===== src/rtl/jit_cf_pkg.sv =====
// Shared definitions for the JIT control-flow solver.
// Holds the branch/tail increments, the solver state encoding and the
// forward datapath f(a,b) = (a+b) + (a==b ? EQ_INC : NE_INC) + TAIL_INC.
// The forward function works on 32-bit zero-extended operands; callers
// truncate to their own width, which gives the mod 2^WIDTH result for any
// WIDTH up to 32.
package jit_cf_pkg;

   localparam int EQ_INC   = 1;
   localparam int NE_INC   = 2;
   localparam int TAIL_INC = 4;   // four chained +1 stages in the forward path

   typedef enum logic [1:0] {
      IDLE = 2'd0,
      SCAN = 2'd1,
      DONE = 2'd2
   } state_t;

   // Forward datapath; the equality test must see the zero-extended operands.
   function automatic logic [31:0] cf_forward(input logic [31:0] a, input logic [31:0] b);
      logic [31:0] sum_s;
      logic [31:0] br_s;
      sum_s = a + b;
      if (a == b) begin
         br_s = sum_s + 32'(EQ_INC);
      end else begin
         br_s = sum_s + 32'(NE_INC);
      end
      return br_s + 32'(TAIL_INC);
   endfunction

endpackage


===== src/rtl/jit_control_flow_solver_if.sv =====
// Request/result stream bundle for jit_control_flow_solver.
// Request side : in_valid/in_ready handshake carrying in_a and in_target.
// Result side  : out_valid/out_ready handshake carrying out_found, out_b,
//                out_count.
// master = requester/consumer, slave = solver.
interface jit_control_flow_solver_if #(
   parameter int WIDTH = 8
);
   logic             in_valid;
   logic             in_ready;
   logic [WIDTH-1:0] in_a;
   logic [WIDTH-1:0] in_target;
   logic             out_valid;
   logic             out_ready;
   logic             out_found;
   logic [WIDTH-1:0] out_b;
   logic [1:0]       out_count;

   modport master (
      output in_valid, in_a, in_target, out_ready,
      input  in_ready, out_valid, out_found, out_b, out_count
   );

   modport slave (
      input  in_valid, in_a, in_target, out_ready,
      output in_ready, out_valid, out_found, out_b, out_count
   );
endinterface


===== src/rtl/jit_cf_eval.sv =====
// Combinational evaluator of the forward control-flow datapath.
// Ports: a, b (WIDTH operands) -> f (WIDTH result, mod 2^WIDTH).
// WIDTH must not exceed 32.
module jit_cf_eval
   import jit_cf_pkg::*;
#(
   parameter int WIDTH = 8
) (
   input  logic [WIDTH-1:0] a,
   input  logic [WIDTH-1:0] b,
   output logic [WIDTH-1:0] f
);

   assign f = WIDTH'(cf_forward(32'(a), 32'(b)));

endmodule


===== src/rtl/jit_control_flow_solver.sv =====
// Sequential inverse of the forward control-flow datapath.
// Accepts (a, target), tries every b from 0 to 2^WIDTH-1 one per cycle and
// reports the smallest matching b plus a saturating match count.
// Ports: clk, rst (synchronous, active high), bus (slave side of
// jit_control_flow_solver_if). All bus outputs come straight from flops.
module jit_control_flow_solver
   import jit_cf_pkg::*;
#(
   parameter int WIDTH = 8
) (
   input  logic                          clk,
   input  logic                          rst,
   jit_control_flow_solver_if.slave      bus
);

   state_t           state_r, state_s;
   logic [WIDTH-1:0] cnt_r, cnt_s;
   logic [WIDTH-1:0] a_r, a_s;
   logic [WIDTH-1:0] target_r, target_s;
   logic             found_r, found_s;
   logic [WIDTH-1:0] first_b_r, first_b_s;
   logic [1:0]       count_r, count_s;
   logic             in_ready_r;
   logic             out_valid_r;
   logic [WIDTH-1:0] f_s;

   jit_cf_eval #(.WIDTH(WIDTH)) u_eval (
      .a (a_r),
      .b (cnt_r),
      .f (f_s)
   );

   // Next-state and datapath updates for the IDLE/SCAN/DONE sequence.
   always_comb begin
      state_s   = state_r;
      cnt_s     = cnt_r;
      a_s       = a_r;
      target_s  = target_r;
      found_s   = found_r;
      first_b_s = first_b_r;
      count_s   = count_r;
      case (state_r)
         IDLE: begin
            if (bus.in_valid) begin
               a_s       = bus.in_a;
               target_s  = bus.in_target;
               cnt_s     = {WIDTH{1'b0}};
               found_s   = 1'b0;
               first_b_s = {WIDTH{1'b0}};
               count_s   = 2'd0;
               state_s   = SCAN;
            end else begin
               state_s   = IDLE;
            end
         end
         SCAN: begin
            if (f_s == target_r) begin
               if (count_r != 2'd3) begin
                  count_s = count_r + 2'd1;
               end else begin
                  count_s = count_r;
               end
               // Only the first hit records b, so first_b is the smallest match.
               if (!found_r) begin
                  found_s   = 1'b1;
                  first_b_s = cnt_r;
               end else begin
                  found_s   = found_r;
               end
            end else begin
               count_s = count_r;
            end
            // Stop on the last candidate instead of letting the counter wrap.
            if (cnt_r == {WIDTH{1'b1}}) begin
               state_s = DONE;
            end else begin
               cnt_s   = cnt_r + {{(WIDTH-1){1'b0}}, 1'b1};
            end
         end
         DONE: begin
            if (bus.out_ready) begin
               state_s = IDLE;
            end else begin
               state_s = DONE;
            end
         end
         default: begin
            state_s = IDLE;
         end
      endcase
   end

   // State register.
   always_ff @(posedge clk) begin
      if (rst) begin
         state_r <= IDLE;
      end else begin
         state_r <= state_s;
      end
   end

   // Datapath and handshake flags; the flags are decoded from the next state
   // so they line up with the state register without a combinational output.
   always_ff @(posedge clk) begin
      if (rst) begin
         cnt_r       <= {WIDTH{1'b0}};
         a_r         <= {WIDTH{1'b0}};
         target_r    <= {WIDTH{1'b0}};
         found_r     <= 1'b0;
         first_b_r   <= {WIDTH{1'b0}};
         count_r     <= 2'd0;
         in_ready_r  <= 1'b1;
         out_valid_r <= 1'b0;
      end else begin
         cnt_r       <= cnt_s;
         a_r         <= a_s;
         target_r    <= target_s;
         found_r     <= found_s;
         first_b_r   <= first_b_s;
         count_r     <= count_s;
         in_ready_r  <= (state_s == IDLE);
         out_valid_r <= (state_s == DONE);
      end
   end

   assign bus.in_ready  = in_ready_r;
   assign bus.out_valid = out_valid_r;
   assign bus.out_found = found_r;
   assign bus.out_b     = first_b_r;
   assign bus.out_count = count_r;

endmodule

===== src/flat_wrapper.sv =====
// flat-port wrapper written by rule: the top's interface ports become plain ports
module jit_control_flow_solver_flat import jit_cf_pkg::*;
#(
   parameter int WIDTH = 8
)
  (clk, rst, bus_in_valid, bus_in_a, bus_in_target, bus_out_ready, bus_in_ready, bus_out_valid, bus_out_found, bus_out_b, bus_out_count);
  jit_control_flow_solver_if #(.WIDTH(WIDTH)) bus_i ();
  input  logic clk;
  input  logic rst;
  input wire logic [$bits(bus_i.in_valid)-1:0] bus_in_valid;
  input wire logic [$bits(bus_i.in_a)-1:0] bus_in_a;
  input wire logic [$bits(bus_i.in_target)-1:0] bus_in_target;
  input wire logic [$bits(bus_i.out_ready)-1:0] bus_out_ready;
  output wire logic [$bits(bus_i.in_ready)-1:0] bus_in_ready;
  output wire logic [$bits(bus_i.out_valid)-1:0] bus_out_valid;
  output wire logic [$bits(bus_i.out_found)-1:0] bus_out_found;
  output wire logic [$bits(bus_i.out_b)-1:0] bus_out_b;
  output wire logic [$bits(bus_i.out_count)-1:0] bus_out_count;
  assign bus_i.in_valid = bus_in_valid;
  assign bus_i.in_a = bus_in_a;
  assign bus_i.in_target = bus_in_target;
  assign bus_i.out_ready = bus_out_ready;
  assign bus_in_ready = bus_i.in_ready;
  assign bus_out_valid = bus_i.out_valid;
  assign bus_out_found = bus_i.out_found;
  assign bus_out_b = bus_i.out_b;
  assign bus_out_count = bus_i.out_count;
  jit_control_flow_solver #(.WIDTH(WIDTH)) u_core (.clk(clk), .rst(rst), .bus(bus_i));
endmodule

===== config.mk =====
export PLATFORM = ihp-sg13g2
export DESIGN_NAME = jit_control_flow_solver_flat
export DESIGN_NICKNAME = d
export VERILOG_FILES = /design/src/rtl/jit_cf_pkg.sv /design/src/rtl/jit_control_flow_solver_if.sv /design/src/rtl/jit_cf_eval.sv /design/src/rtl/jit_control_flow_solver.sv /design/src/flat_wrapper.sv
export SDC_FILE = /design/constraint.sdc
export NUM_CORES = 1
export LEC_CHECK = 0
export ABC_CLOCK_PERIOD_IN_PS = 3950
export BUFFER_PORTS_ARGS = -buffer_cell sg13g2_buf_2
export CAP_MARGIN = 15
export CORE_MARGIN = 20
export CORE_UTILIZATION = 63
export DETAILED_ROUTE_END_ITERATION = 10
export PLACE_DENSITY = 0.87
export SETUP_SLACK_MARGIN = 0.02
export SLEW_MARGIN = 40
export SYNTH_ARGS = -nofsm -noshare
export SYNTH_HDL_FRONTEND = slang
export SYNTH_SLANG_ARGS = --single-unit

===== constraint.sdc =====
create_clock -name clk -period 3.95 [get_ports clk]
set_input_delay 0.5925 -clock clk [delete_from_list [all_inputs] [get_ports clk]]
set_output_delay 0.5925 -clock clk [all_outputs]
set_load 0.02 [all_outputs]

# After elaboration in Yosys (flattened, before gate mapping)
# Cells that the tools add are included.
[op_classes]
add_sub_neg = 6
n_eq_ne = 12
mux = 18
n_reduce_logical = 8
[ops]
columns = ["operator", "count"]
rows = [
  ["8-bit two-way mux", 5],
  ["8-bit one-hot mux with 2 select lines", 2],
  ["8-bit by 1-bit adder with 8-bit output, second input constant", 2],
  ["8-bit == test", 2],
  ["2-bit two-way mux", 5],
  ["8-bit by 2-bit adder with 8-bit output, second input constant", 1],
  ["8-bit by 3-bit adder with 8-bit output, second input constant", 1],
  ["8-bit adder", 1],
  ["8-bit == test, second input constant", 1],
  ["2-bit inequality test, second input constant", 4],
  ["4-bit AND reduction", 2],
  ["2-bit one-hot mux with 3 select lines", 1],
  ["3-bit AND reduction", 2],
  ["2-bit == test, second input constant", 2],
  ["2-bit zero test", 2],
  ["2-bit by 1-bit inequality test with 1-bit output, second input constant", 2],
  ["2-bit one-hot mux with 2 select lines", 1],
  ["1-bit two-way mux", 3],
  ["2-bit by 1-bit adder with 2-bit output, second input constant", 1],
  ["2-bit by 1-bit == test with 1-bit output, second input constant", 1],
  ["1-bit one-hot mux with 2 select lines", 1],
  ["2-bit AND reduction", 1],
  ["2-bit nonzero test", 1],
]
[totals]
register_bits = 39
inputBits = 20
out_inout_bits = 13

# Depth between registers and ports, before layout
# Gate-level depths: netlist of run 1.
[logic_depth]
ltp_word = 7
mapped_depth = 12
ltp_nobuf = 10

# Modules after synthesis
# A second synthesis of run 1 with hierarchy kept.
[unflattened]
hier_cells = 281
hier_area_um2 = 4307.2
[by_module_without_submodules]
columns = ["mod", "instances", "cells_per_inst", "area_per_inst_um2"]
rows = [
  ["jit_control_flow_solver", 1, 208, 3507.2],
  ["jit_cf_eval", 1, 73, 800.1],
]

# Worst setup path after synthesis of run 1
# Ideal clock, no wire load.
[synth_timing]
path_type = "reg-to-reg"
start = "register u_core.cnt_r[0]"
end = "register u_core.first_b_r[1], in the netlist u_core.bus.out_b[1]"
setup_time_ns = 0.122
arrival_ns = 1.695
t_required_ns = 3.828
setup_slack_ns = 2.133
path_stages_with_launch = 13
n_path_buf = 2
synth_period_minus_slack_ns = 1.817
cell_sequence = "dfrbpq_1 > buf_16 > a22oi_1 > nor4_1 > nor3_1 > o21ai_1 > xor2_1 > a21oi_1 > a221oi_1 > a21oi_2 > nand4_1 > buf_4 > mux2_1"
[synth_between]
elab_chain_cells = 7
word_cells_on_any_way = 9
classes_between = "4 x add/sub; 3 x eq/ne; 1 x mux; 1 x reduce/logical"
[synth_rtl]
columns = ["item", "line", "text"]
rows = [
  ["from (decl)", "jit_control_flow_solver.sv:17", "logic [WIDTH-1:0] cnt_r, cnt_s;"],
  ["from (signal assigned)", "jit_control_flow_solver.sv:106", "cnt_r <= {WIDTH{1'b0}};"],
  ["from (signal assigned)", "jit_control_flow_solver.sv:115", "cnt_r <= cnt_s;"],
  ["8-bit adder", "jit_cf_pkg.sv:23", "sum_s = a + b;"],
  ["8-bit by 2-bit adder with 8-bit output or 8-bit by 1-bit adder with 8-bit output (tied branches)", "jit_cf_pkg.sv:27, jit_cf_pkg.sv:25", ""],
  ["8-bit two-way mux *", "jit_cf_pkg.sv:24", "if (a == b) begin"],
  ["8-bit by 3-bit adder with 8-bit output *", "jit_cf_pkg.sv:29", "return br_s + 32'(TAIL_INC);"],
  ["8-bit == test *", "jit_control_flow_solver.sv:57", "if (f_s == target_r) begin"],
  ["2-bit by 1-bit inequality test with 1-bit output (no line) *", "--", ""],
  ["4-bit AND reduction (no line) *", "--", ""],
  ["to (signal assigned)", "jit_control_flow_solver.sv:110", "first_b_r <= {WIDTH{1'b0}};"],
  ["to (signal assigned)", "jit_control_flow_solver.sv:119", "first_b_r <= first_b_s;"],
  ["to (decl)", "jit_control_flow_solver.sv:21", "logic [WIDTH-1:0] first_b_r, first_b_s;"],
]
# Every way passes the cells marked *; elsewhere a longest branch is shown, timed or not.
# A chain may end at the register's enable or synchronous reset.

# Final worst setup path of run 1
[layout_timing]
start = "register u_core.cnt_r[0]"
end = "register u_core.first_b_r[3], in the netlist u_core.bus.out_b[3]"
# Same word-level chain as after synthesis.

==> metrics.md, run 1 <==
| Metric | Value |
|---|---|
| Yosys warns | `1` |
| Row count | `21` |
| CTS sink count | `38` |
| 1st-iter DRT viols | `199` |
| Share of cells above drive strength 1 | `12.3%` |
| Pwr dens | `approximately 160 nW/µm²` |
| Crit end category | `flip-flop` |
| Initial core utilization | `67.0%` |
| Combinational fraction of design power | `10.2%` |
| Routed WL | `roughly 8500 µm` |
| Final Hold Vio Count | `0` |
| Hold/Removal Path Class | `reg2reg` |
| Area of the die | `15400 µm²` |
| Area grow syn2layout | `14.7%` |
| Status | `finished, final reports clean` |
| P_leak | `~110 nW` |
| Wirelength per Cell | `about 22 µm` |
| Routability cong. | `approximately 0.5` |
| FMAX | `approximately 390 MHz` |
| Worst reg2reg setup slack | `1360 ps` |
| Pint | `about 0.65 mW` |
| Worst vdd ir | `approximately 2.7 mV` |
| GRT Util Overall | `under 10%` |
| Post-DRT Antenna Nets | `0` |
| Part of the power in registers | `between 60% and 70%` |
| Fill cell count | `322` |
| TritonCTS buffer count | `9` |
| Max-fanout violation count | `0` |
| CP arrival | `between 2000 and 3000 ps` |
| Total negative setup slack | `0 ps` |
| # nets final | `about 400` |
| CP startpoint | `u_core.cnt_r[0]` |
| Number of global-route vias before repair | `~2200` |
| Syn avg cell area | `14.9 µm²` |
| Well Taps | `0` |
| Clk Latency, worst-skew pair | `approximately 220 ps` |
| Clock Skews | `around 3.4 ps` |
| CTS tree | `built` |
| Initial antenna violation count | `0` |
| DRC viols | `0` |
| Max-Cap Viols | `0` |
| Core footprint | `6630 µm²` |
| Worst setup SP type | `flip-flop` |
| Post-CTS setup buffer count | `0` |
| Worst hold slack | `~310 ps` |
| Syn Inst Count | `about 300` |
| Vias per inst | `roughly 5.8` |
| Reg area | `approximately 1900 µm²` |
| Via count | `about 2200` |
| Clk network pwr share | `21.7%` |
| FF-to-FF path depth | `11` |
| Overflow after GRT | `0` |
| Cell Area, Synth | `~4400 µm²` |
| Post-synthesis cell type count | `33` |
| Final Max Tran Viols | `0` |
| WS Path Type | `reg2reg` |
| Pre-antenna DRT Iters | `4` |
| Minimum clock period | `roughly 2600 ps` |
| Critical path endpoint | `u_core.bus.out_b[3]` |
| DP HPWL | `~6800 µm` |
| CTS root buffer | `buf_4` |
| NetSw | `around 0.15 mW` |
| Setup violators final | `0` |
| Critical-path maximum fanout | `8` |
| First-pass GRT wire length | `~14000 µm` |
| Sequential-to-total area share from yosys stat | `41.9%` |
| Worst flop-to-flop path startpoint | `u_core.cnt_r[0]` |
| FF+latch count, synth | `38` |
| # diodes | `0` |
| Area occupied by multi-input gates | `about 2400 µm²` |
| # IOs | `33` |
| Worst rel slew slack | `between 70 and 80%` |
| Die Wd | `around 120 µm` |
| Hold-fix buffers, CTS | `0` |
| H-tree levels | `3` |
| Max clock buf depth | `2` |
| Clk pin slew, worst setup/hold paths | `40 ps` |
| Crit share post-route | `65.6%` |
| Reg2Reg Capture Point | `u_core.bus.out_b[3]` |
| Worst slew pin tran | `around 570 ps` |
| Worst Path Required | `between 4000 and 5000 ps` |
| Port-buffer cells | `32` |
| Die H | `about 120 µm` |
| Largest net degree at the start of global routing | `9` |
| Switching Share | `18.4%` |
| CTS resizes | `0` |
| Unrepaired setup endpoints after global routing | `no` |
## power by group through the flow
| stage | sequential [mW] | clock, mW | combinational [mW] |
|---|---|---|---|
| 2_1_floorplan | 0.545 | 0 | 0.0606 |
| 3_3_place_gp | 0.547 | 0 | 0.0763 |
| 3_5_place_dp | 0.548 | 0 | 0.0792 |
| 4_1_cts | 0.542 | 0.175 | 0.0798 |
| 5_1_grt | 0.543 | 0.189 | 0.0905 |
| 6_report | 0.542 | 0.173 | 0.0815 |
## layout by cell type (no fill, tap or decap), drive strengths merged, types with 5 or more instances in the layout
master and instances:
dfrbpq 38, buf 57, xnor2 8, tiehi 38
a221oi 5, inv 12, xor2 18, nor2 30
nor3 10, mux2 11, a21oi 33, o21ai 15
and2 19, nand2 51, nand3 10
## cell type report
cell class | instances | share of cell area [%]
clock buffers | 9 | 2.57
clock inverters | 2 | 0.214
inverters | 10 | 1.07
multi-input cells | 236 | 46.2
flip-flops and latches | 38 | 36.6
tie cells | 38 | 5.42
repair buffers | 48 | 7.98
## cells in the mapped netlist
cell / instances / area [µm²]
a21o_1: 2 / 25.4
a21oi_1: 32 / 290
a21oi_2: 1 / 14.5
a221oi_1: 5 / 72.6
a22oi_1: 2 / 21.7
and2_1: 19 / 172
and4_1: 2 / 29.0
and4_2: 1 / 16.3
buf_1: 8 / 58.1
buf_16: 1 / 45.4
buf_2: 1 / 9.07
buf_4: 2 / 29.0
buf_8: 1 / 23.6
dfrbpq_1: 38 / 1860
inv_1: 10 / 54.4
mux2_1: 11 / 200
nand2_1: 51 / 370
nand2b_1: 3 / 27.2
nand3_1: 10 / 90.7
nand3b_1: 2 / 25.4
nand4_1: 4 / 43.5
nor2_1: 28 / 203
nor2_2: 2 / 21.8
nor2b_1: 2 / 18.1
nor3_1: 10 / 90.7
nor4_1: 1 / 10.9
nor4_2: 2 / 43.5
o21ai_1: 15 / 136
or2_1: 4 / 36.3
or4_1: 1 / 14.5
tiehi: 1 / 7.26
xnor2_1: 8 / 116
xor2_1: 18 / 261
## cell families (layout without fill, tap and decap cells)
| group | after synthesis | after routing | synth area share, % |
|---|---|---|---|
| other cells | 1 | 38 | 0.163 |
| compound gates | 57 | 57 | 12.6 |
| buf+inv | 23 | 69 | 4.94 |
| flops | 38 | 38 | 41.9 |
| simple gates | 142 | 142 | 27.3 |
| mux | 11 | 11 | 4.50 |
| xor+xnor | 26 | 26 | 8.50 |
## through the flow
| stage | area, µm² | util [%] | power [mW] | worst slack, ps | std cells |
|---|---|---|---|---|---|
| 2_1_floorplan | 4710 | - | 0.606 | 2130 | 335 |
| 6_report | 5090 | 76.8 | 0.796 | 1360 | 381 |
| 3_3_place_gp | 4950 | 74.7 | 0.624 | 1600 | 370 |
| 5_1_grt | 5090 | 76.8 | 0.822 | 1240 | 381 |
| 4_1_cts | 5090 | 76.8 | 0.796 | 1410 | 381 |
| 3_5_place_dp | 4950 | 74.7 | 0.627 | 1470 | 370 |
## registers in the layout, summed over array words and instances (netlist names)
name,cells
u_core.bus.out_count,2
u_core.target_r,8
u_core.bus.in_ready,1
u_core.bus.out_found,1
u_core.a_r,8
u_core.cnt_r,8
u_core.bus.out_b,8
u_core.state_r,2
## critical path, stage by stage (launching register included)
cell,delay [ps]
dfrbpq_1,220
buf_1,150
a22oi_1,160
nor4_1,240
nor3_1,110
o21ai_1,190
xnor2_1,170
nor3_1,190
a221oi_1,150
a21oi_2,130
nand4_1,510
mux2_1,240
## how the worst min path moves through the flow
stage	from	endpoint	depth (start not counted)	slack, ps
detailed placement	u_core.bus.out_count[1]	u_core.bus.out_count[1]	2	300
floorplan	u_core.a_r[7]	u_core.a_r[7]	2	290
global route	u_core.bus.out_count[1]	u_core.bus.out_count[1]	2	330
CTS	u_core.bus.out_count[1]	u_core.bus.out_count[1]	2	310
finish	u_core.bus.out_count[1]	u_core.bus.out_count[1]	2	310
global placement	u_core.a_r[7]	u_core.a_r[7]	2	290
## routing by layer
metal,up-vias,GRT usage (%),wire (µm)
Metal1,1169,-,-
Metal2,967,20.6,4590
Metal3,73,11.6,3520
Metal4,0,0.181,404
Metal5,-,0,0
No activity file was read; power rests on OpenSTA's default activity.
==> run 2: changes to the inputs <==
ABC_AREA = 1   (was not set)
ABC_CLOCK_PERIOD_IN_PS = 2110   (was 3950)
CORE_UTILIZATION = 52   (was 63)
PLACE_DENSITY = 0.77   (was 0.87)
clock period = 2.11 ns   (was 3.95 ns; I/O delays follow)
==> metrics.md, run 2 <==
| Metric | Value |
|---|---|
| Status | `finished, final reports clean` |
| Post-synthesis cell type count | `24` |
| P_leak | `172 nW` |
| Worst vdd ir | `2.96 mV` |
| Sequential-to-total area share from yosys stat | `45.4%` |
| Total negative setup slack | `0 ps` |
| TritonCTS buffer count | `9` |
| Initial antenna violation count | `0` |
| Clock Skews | `between 7 and 8 ps` |
| Worst Path Required | `approximately 2200 ps` |
| Max-fanout violation count | `0` |
| Final Max Tran Viols | `0` |
| Reg area | `between 1500 and 2000 µm²` |
| Core footprint | `roughly 7300 µm²` |
| Port-buffer cells | `32` |
| Commonest non-fill, non-tap cell in the layout | `nand2_1` |
| Area of the die | `16600 µm²` |
| Vias per inst | `roughly 5` |
| H-tree levels | `3` |
| Worst hold path depth | `3` |
| Area occupied by multi-input gates | `1960 µm²` |
| Crit end category | `flip-flop` |
| WS Path Type | `reg2reg` |
| CP max stage cell | `dfrbpq_1` |
| Hold-fix buffers, CTS | `0` |
| CP Cell Sequence | `nand2_2 -> o21ai_1 -> nand2_1 -> nand2_2 -> nand2_1 -> nand2_1 -> nand2_1 -> nand2_1 -> nand2_1 -> nand3_1 -> nand2_1 -> nor2_1 -> nand3_1 -> nor2_2 -> nand2_2 -> nand2_2 -> buf_2 -> nand3_1 -> nand2_1 -> nor2b_1` |
| Worst reg2reg setup slack | `roughly 200 ps` |
| Fill cell count | `just under 400` |
| Worst slew pin tran | `between 200 and 250 ps` |
| # diodes | `0` |
| Slowest Stage Delay on Critical Path | `~220 ps` |
| Cell Area, Synth | `slightly above 4000 µm²` |
| CTS sink count | `38` |
| Largest net degree at the start of global routing | `9` |
| Most frequent cells in the layout | `nand2_1 (63), inv_1 (39), tiehi (38)` |
| Synth top area share | `between 40 and 50%` |
| Hold/Removal Path Class | `in2reg` |
| Main flop type after synthesis | `dfrbpq_1` |
| Clk Latency, worst-skew pair | `approximately 230 ps` |
| Final Hold Vio Count | `0` |
| Worst setup SP type | `flip-flop` |
| Syn Inst Count | `roughly 300` |
| First-pass GRT wire length | `approximately 12000 µm` |
| Wirelength per Cell | `about 19 µm` |
| Overflow after GRT | `0` |
| Dpl ws | `156 ps` |
| Critical-path maximum fanout | `8` |
| Routability cong. | `between 0.4 and 0.5` |
| Synth cell count leaders | `nand2_1 (63), dfrbpq_1 (38), inv_1 (37)` |
| FF+latch count, synth | `38` |
| Pwr dens | `between 300 and 400 nW/µm²` |
| # nets final | `between 400 and 500` |
| FMAX | `about 520 MHz` |
| Max-Cap Viols | `0` |
| Row count | `22` |
| # IOs | `33` |
| Pre-antenna DRT Iters | `4` |
| Share of cells above drive strength 1 | `between 10% and 20%` |
| Routed WL | `7230 µm` |
| Well Taps | `0` |
| CP arrival | `2020 ps` |
| Syn avg cell area | `13.6 µm²` |
| Max clock buf depth | `2` |
| PnR worst setup slack | `a little over 200 ps` |
| CTS root buffer | `buf_4` |
| Yosys warns | `1` |
| Die H | `129 µm` |
| CTS tree | `built` |
| GRT Util Overall | `between 6 and 7%` |
| Number of global-route vias before repair | `around 2000` |
| DRC viols | `0` |
| Crit share post-route | `90.3%` |
| Top cells by area, synth | `dfrbpq_1 (45%), nand2_1 (11%), a21oi_1 (6.0%)` |
| Worst rel slew slack | `91.7%` |
| Most frequent cell after synthesis | `nand2_1` |
| Minimum clock period | `approximately 1900 ps` |
| Clk pin slew, worst setup/hold paths | `50 ps` |
| Post-DRT Antenna Nets | `0` |
| DP HPWL | `5620 µm` |
| Unrepaired setup endpoints after global routing | `no` |
| Setup violators final | `0` |
| Via count | `between 1500 and 2000` |
| Most common cell on crit path | `nand2_1` |
| FF-to-FF path depth | `20` |
| Leading area contributor after synthesis | `dfrbpq_1` |
| Initial core utilization | `roughly 56%` |
| Die Wd | `approximately 130 µm` |
| 1st-iter DRT viols | `between 100 and 150` |
| Area grow syn2layout | `18.4%` |
## run 2: cell types whose count changed after synthesis, moves of 6 or more
cell and change:
inv_1 +27, and2_1 -19, xor2_1 -15, nand2_2 +13
nand2_1 +12, mux2_1 -11, nand3_1 +11, nor2b_1 +9
xnor2_1 +7, nand2b_1 +6, nor3_1 -6, o21ai_1 +6
## run 2: final timing paths
check                      from             endpoint
max               u_core.a_r[0]  u_core.bus.out_b[3]
min                 bus_in_a[7]        u_core.a_r[7]
max reg2reg       u_core.a_r[0]  u_core.bus.out_b[3]
min reg2reg  u_core.target_r[5]   u_core.target_r[5]
## run 2: area by class of cell
cell class / count / area share, %
clock buffer: 9 / 2.69
clock inverter: 2 / 0.224
inverter: 38 / 4.29
multi-input combinational: 217 / 40.3
sequential: 38 / 38.5
tie: 38 / 5.68
timing repair buffer: 48 / 8.40
## run 2: worst max-delay path, delay by kind of cell (launching register included)
family                 cells  cell delay (ps)
AOI/OAI and AO/OA          1              160
buffers and inverters      1              130
DFF                        1              220
and+or+nand+nor           18             1290
## run 2: through the flow
step                      power [mW]  util, %  instance area [µm²]  instances  hold slack [ps]
after detailed placement        1.27     63.9                 4690        377              302
after CTS                       1.60     65.8                 4830        388              242
after global routing            1.66     66.2                 4860        390              239
after global placement          1.26     63.9                 4690        377              294
after floorplan                 1.21        -                 4370        338              279
final                           1.60     66.2                 4860        390              248
## run 2: what timing repair did
item	4_1_cts	5_1_grt
setup buffers	0	2
setup endpoints to repair	0	8
endpoints found under the hold margin	0	0
gates resized for setup	0	6
## run 2: kinds of logic (layout without fill, tap and decap cells)
kind of cell	after synthesis	in the layout	synth area share [%]
AOI/OAI and AO/OA	50	50	11.2
xor gates and xnor gates	18	18	6.37
buffers and inverters	45	97	6.90
DFF	38	38	45.4
other	1	38	0.177
and+or+nand+nor	149	149	30.0
## run 2: metal layers
layer	global-route usage (%)	wire, µm	vias to the layer above
Metal5	0	0	-
Metal4	0	143	0
Metal3	10.4	3250	34
Metal2	15.8	3840	837
Metal1	-	-	1113
## run 2: where the power goes
part,switching [mW],internal [mW]
clock,0.173,0.159
sequential,0.0188,1.03
combinational,0.129,0.0903
total,0.321,1.28
==> run 3: changes to the inputs <==
ABC_AREA = 0   (was 1)
CORE_UTILIZATION = 53   (was 52)
PLACE_DENSITY = 0.78   (was 0.77)
==> metrics.md, run 3 (synthesis results as in run 1) <==
| Metric | Value |
|---|---|
| Status | `finished, final reports clean` |
| Most common cell on crit path | `o21ai_1` |
| Combinational fraction of design power | `10.7%` |
| Max-fanout violation count | `0` |
| Reg2Reg Capture Point | `u_core.bus.out_b[1]` |
| H-tree levels | `3` |
| Worst reg2reg setup slack | `roughly 78 ps` |
| Total negative setup slack | `0 ps` |
| GRT Util Overall | `6.61%` |
| Hold-fix buffers, CTS | `0` |
| Clk Latency, worst-skew pair | `230 ps` |
| Slowest Stage Delay on Critical Path | `between 200 and 250 ps` |
| CP Depth | `13` |
| Pwr dens | `285 nW/µm²` |
| Well Taps | `0` |
| Worst rel slew slack | `88.5%` |
| Final Max Tran Viols | `0` |
| Grt Metal2 use | `between 10% and 20%` |
| Area of the die | `17300 µm²` |
| Worst vdd ir | `about 3.5 mV` |
| Die Wd | `around 130 µm` |
| Overflow after GRT | `0` |
| FF-to-FF path depth | `13` |
| Port-buffer cells | `32` |
| CTS sink count | `38` |
| DP HPWL | `roughly 6300 µm` |
| P_leak | `around 190 nW` |
| Row count | `23` |
| Area occupied by multi-input gates | `roughly 2400 µm²` |
| Share of cells above drive strength 1 | `between 10% and 20%` |
| Largest net degree at the start of global routing | `9` |
| Routability cong. | `0.481` |
| Final Hold Vio Count | `0` |
| Fill cell count | `a little over 400` |
| Switching Share | `18.2%` |
| Area grow syn2layout | `17.7%` |
| Vias per inst | `5.61` |
| TritonCTS buffer count | `9` |
| Most frequent cells in the layout | `nand2_1 (51), tiehi (38), dfrbpq_1 (35)` |
| # IOs | `33` |
| Initial core utilization | `between 50 and 60%` |
| Worst setup SP type | `flip-flop` |
| Pint | `between 1 and 1.5 mW` |
| Critical path buffers and inverters | `3` |
| Max clock buf depth | `2` |
| Via count | `about 2200` |
| # nets final | `a little over 400` |
| CP arrival | `roughly 2100 ps` |
| Max-Cap Viols | `0` |
| Crit share post-route | `between 90% and 100%` |
| Minimum clock period | `2030 ps` |
| CP max stage cell | `dfrbpq_1` |
| Top Usage Layer GRT | `Metal2` |
| Global routing usage on Metal3 | `9.94%` |
| Number of global-route vias before repair | `roughly 2200` |
| Wirelength per Cell | `20.5 µm` |
| NetSw | `~0.27 mW` |
| First-pass GRT wire length | `between 10000 and 15000 µm` |
| Routed WL | `approximately 8000 µm` |
| Part of the power in registers | `67.9%` |
| CP startpoint | `u_core.a_r[0]` |
| CTS tree | `built` |
| Critical-path maximum fanout | `8` |
| WS Path Type | `reg2reg` |
| CP Cell Sequence | `a22oi_1 -> buf_1 -> nor4_2 -> nor3_1 -> o21ai_1 -> xor2_1 -> buf_2 -> a21oi_2 -> o21ai_1 -> nand3_1 -> nand4_1 -> buf_4 -> mux2_1` |
| Worst flop-to-flop path startpoint | `u_core.a_r[0]` |
| Commonest non-fill, non-tap cell in the layout | `nand2_1` |
| DRC viols | `0` |
| Worst Path Required | `around 2200 ps` |
| Clk network pwr share | `between 20% and 30%` |
| # diodes | `0` |
| Setup violators final | `0` |
| Die H | `~130 µm` |
| Grt Metal4 use | `0%` |
| Worst slew pin tran | `slightly below 300 ps` |
| Top Family by Delay on Critical Path | `compound AO/OA/AOI/OAI gates` |
| Reg area | `1870 µm²` |
| Post-DRT Antenna Nets | `0` |
| CTS root buffer | `buf_4` |
| Critical path endpoint | `u_core.bus.out_b[1]` |
| Crit end category | `flip-flop` |
| Clock Skews | `approximately 7.6 ps` |
| Core footprint | `7930 µm²` |
| Initial antenna violation count | `0` |
| 1st-iter DRT viols | `about 130` |
| Hold/Removal Path Class | `in2reg` |
| FMAX | `~490 MHz` |
| Clk pin slew, worst setup/hold paths | `40 ps` |
| Worst hold slack | `approximately 250 ps` |
| Pre-antenna DRT Iters | `4` |
[run 3: changes by cell type in the layout (fill, tap and decap cells not counted), sizes merged, moves of 7 or more]
cell,delta
inv,-28
nand3,-11
xnor2,-7
nand2,-25
xor2,+15
buf,+12
nand2b,-7
and2,+19
mux2,+11
nor2b,-9
[run 3: routing by layer]
layer	wire [µm]	share of wire, %
Metal5	0	0
Metal3	3310	41
Metal4	242	3.0
Metal2	4500	56
[run 3: worst min path at each step]
stage                                    to  slack (ps)                    start  cells past startpoint
floorplan                     u_core.a_r[7]         290            u_core.a_r[7]                      2
global placement              u_core.a_r[7]         300            u_core.a_r[7]                      2
detailed placement  u_core.bus.out_count[1]         300  u_core.bus.out_count[1]                      2
CTS                           u_core.a_r[7]         250              bus_in_a[7]                      3
global route             u_core.target_r[5]         230         bus_in_target[5]                      3
finish                   u_core.target_r[6]         250         bus_in_target[6]                      3
[run 3: cell type report]
type | count | share of cell area, %
Inverter | 10 | 1.04
Sequential cell | 38 | 35.7
Timing Repair Buffer | 60 | 9.65
Multi-Input combinational cell | 236 | 45.6
Clock inverter | 2 | 0.208
Clock buffer | 9 | 2.50
Tie cell | 38 | 5.28
[run 3: power groups by stage]
stage	Sequential, mW	Clock (mW)	Combinational [mW]
floorplan	1.02	0	0.113
global placement	1.02	0	0.148
detailed placement	1.02	0	0.151
CTS	1.01	0.326	0.152
global route	1.01	0.356	0.177
finish	1.01	0.320	0.159
[run 3: tightest hold or removal path: stages]
cell	delay (ps)
buf_2	60
nand2_1	30
a21oi_1	50
[run 3: stage by stage]
stage | power [mW] | area, µm² | std cells | util (%) | worst slack [ps]
finish | 1.49 | 5230 | 393 | 65.9 | 77.6
global route | 1.55 | 5230 | 393 | 65.9 | -88.6
CTS | 1.49 | 5140 | 387 | 64.8 | 67.9
detailed placement | 1.17 | 5000 | 376 | 63.0 | 81.7
global placement | 1.17 | 5000 | 376 | 63.0 | 134
floorplan | 1.13 | 4710 | 335 | - | 293
[run 3: repair_timing]
action / CTS / global route
setup endpoints to repair: 0 / 9
endpoints found under the hold margin: 0 / 0
setup buffers: 0 / 6
resized for setup: 0 / 9
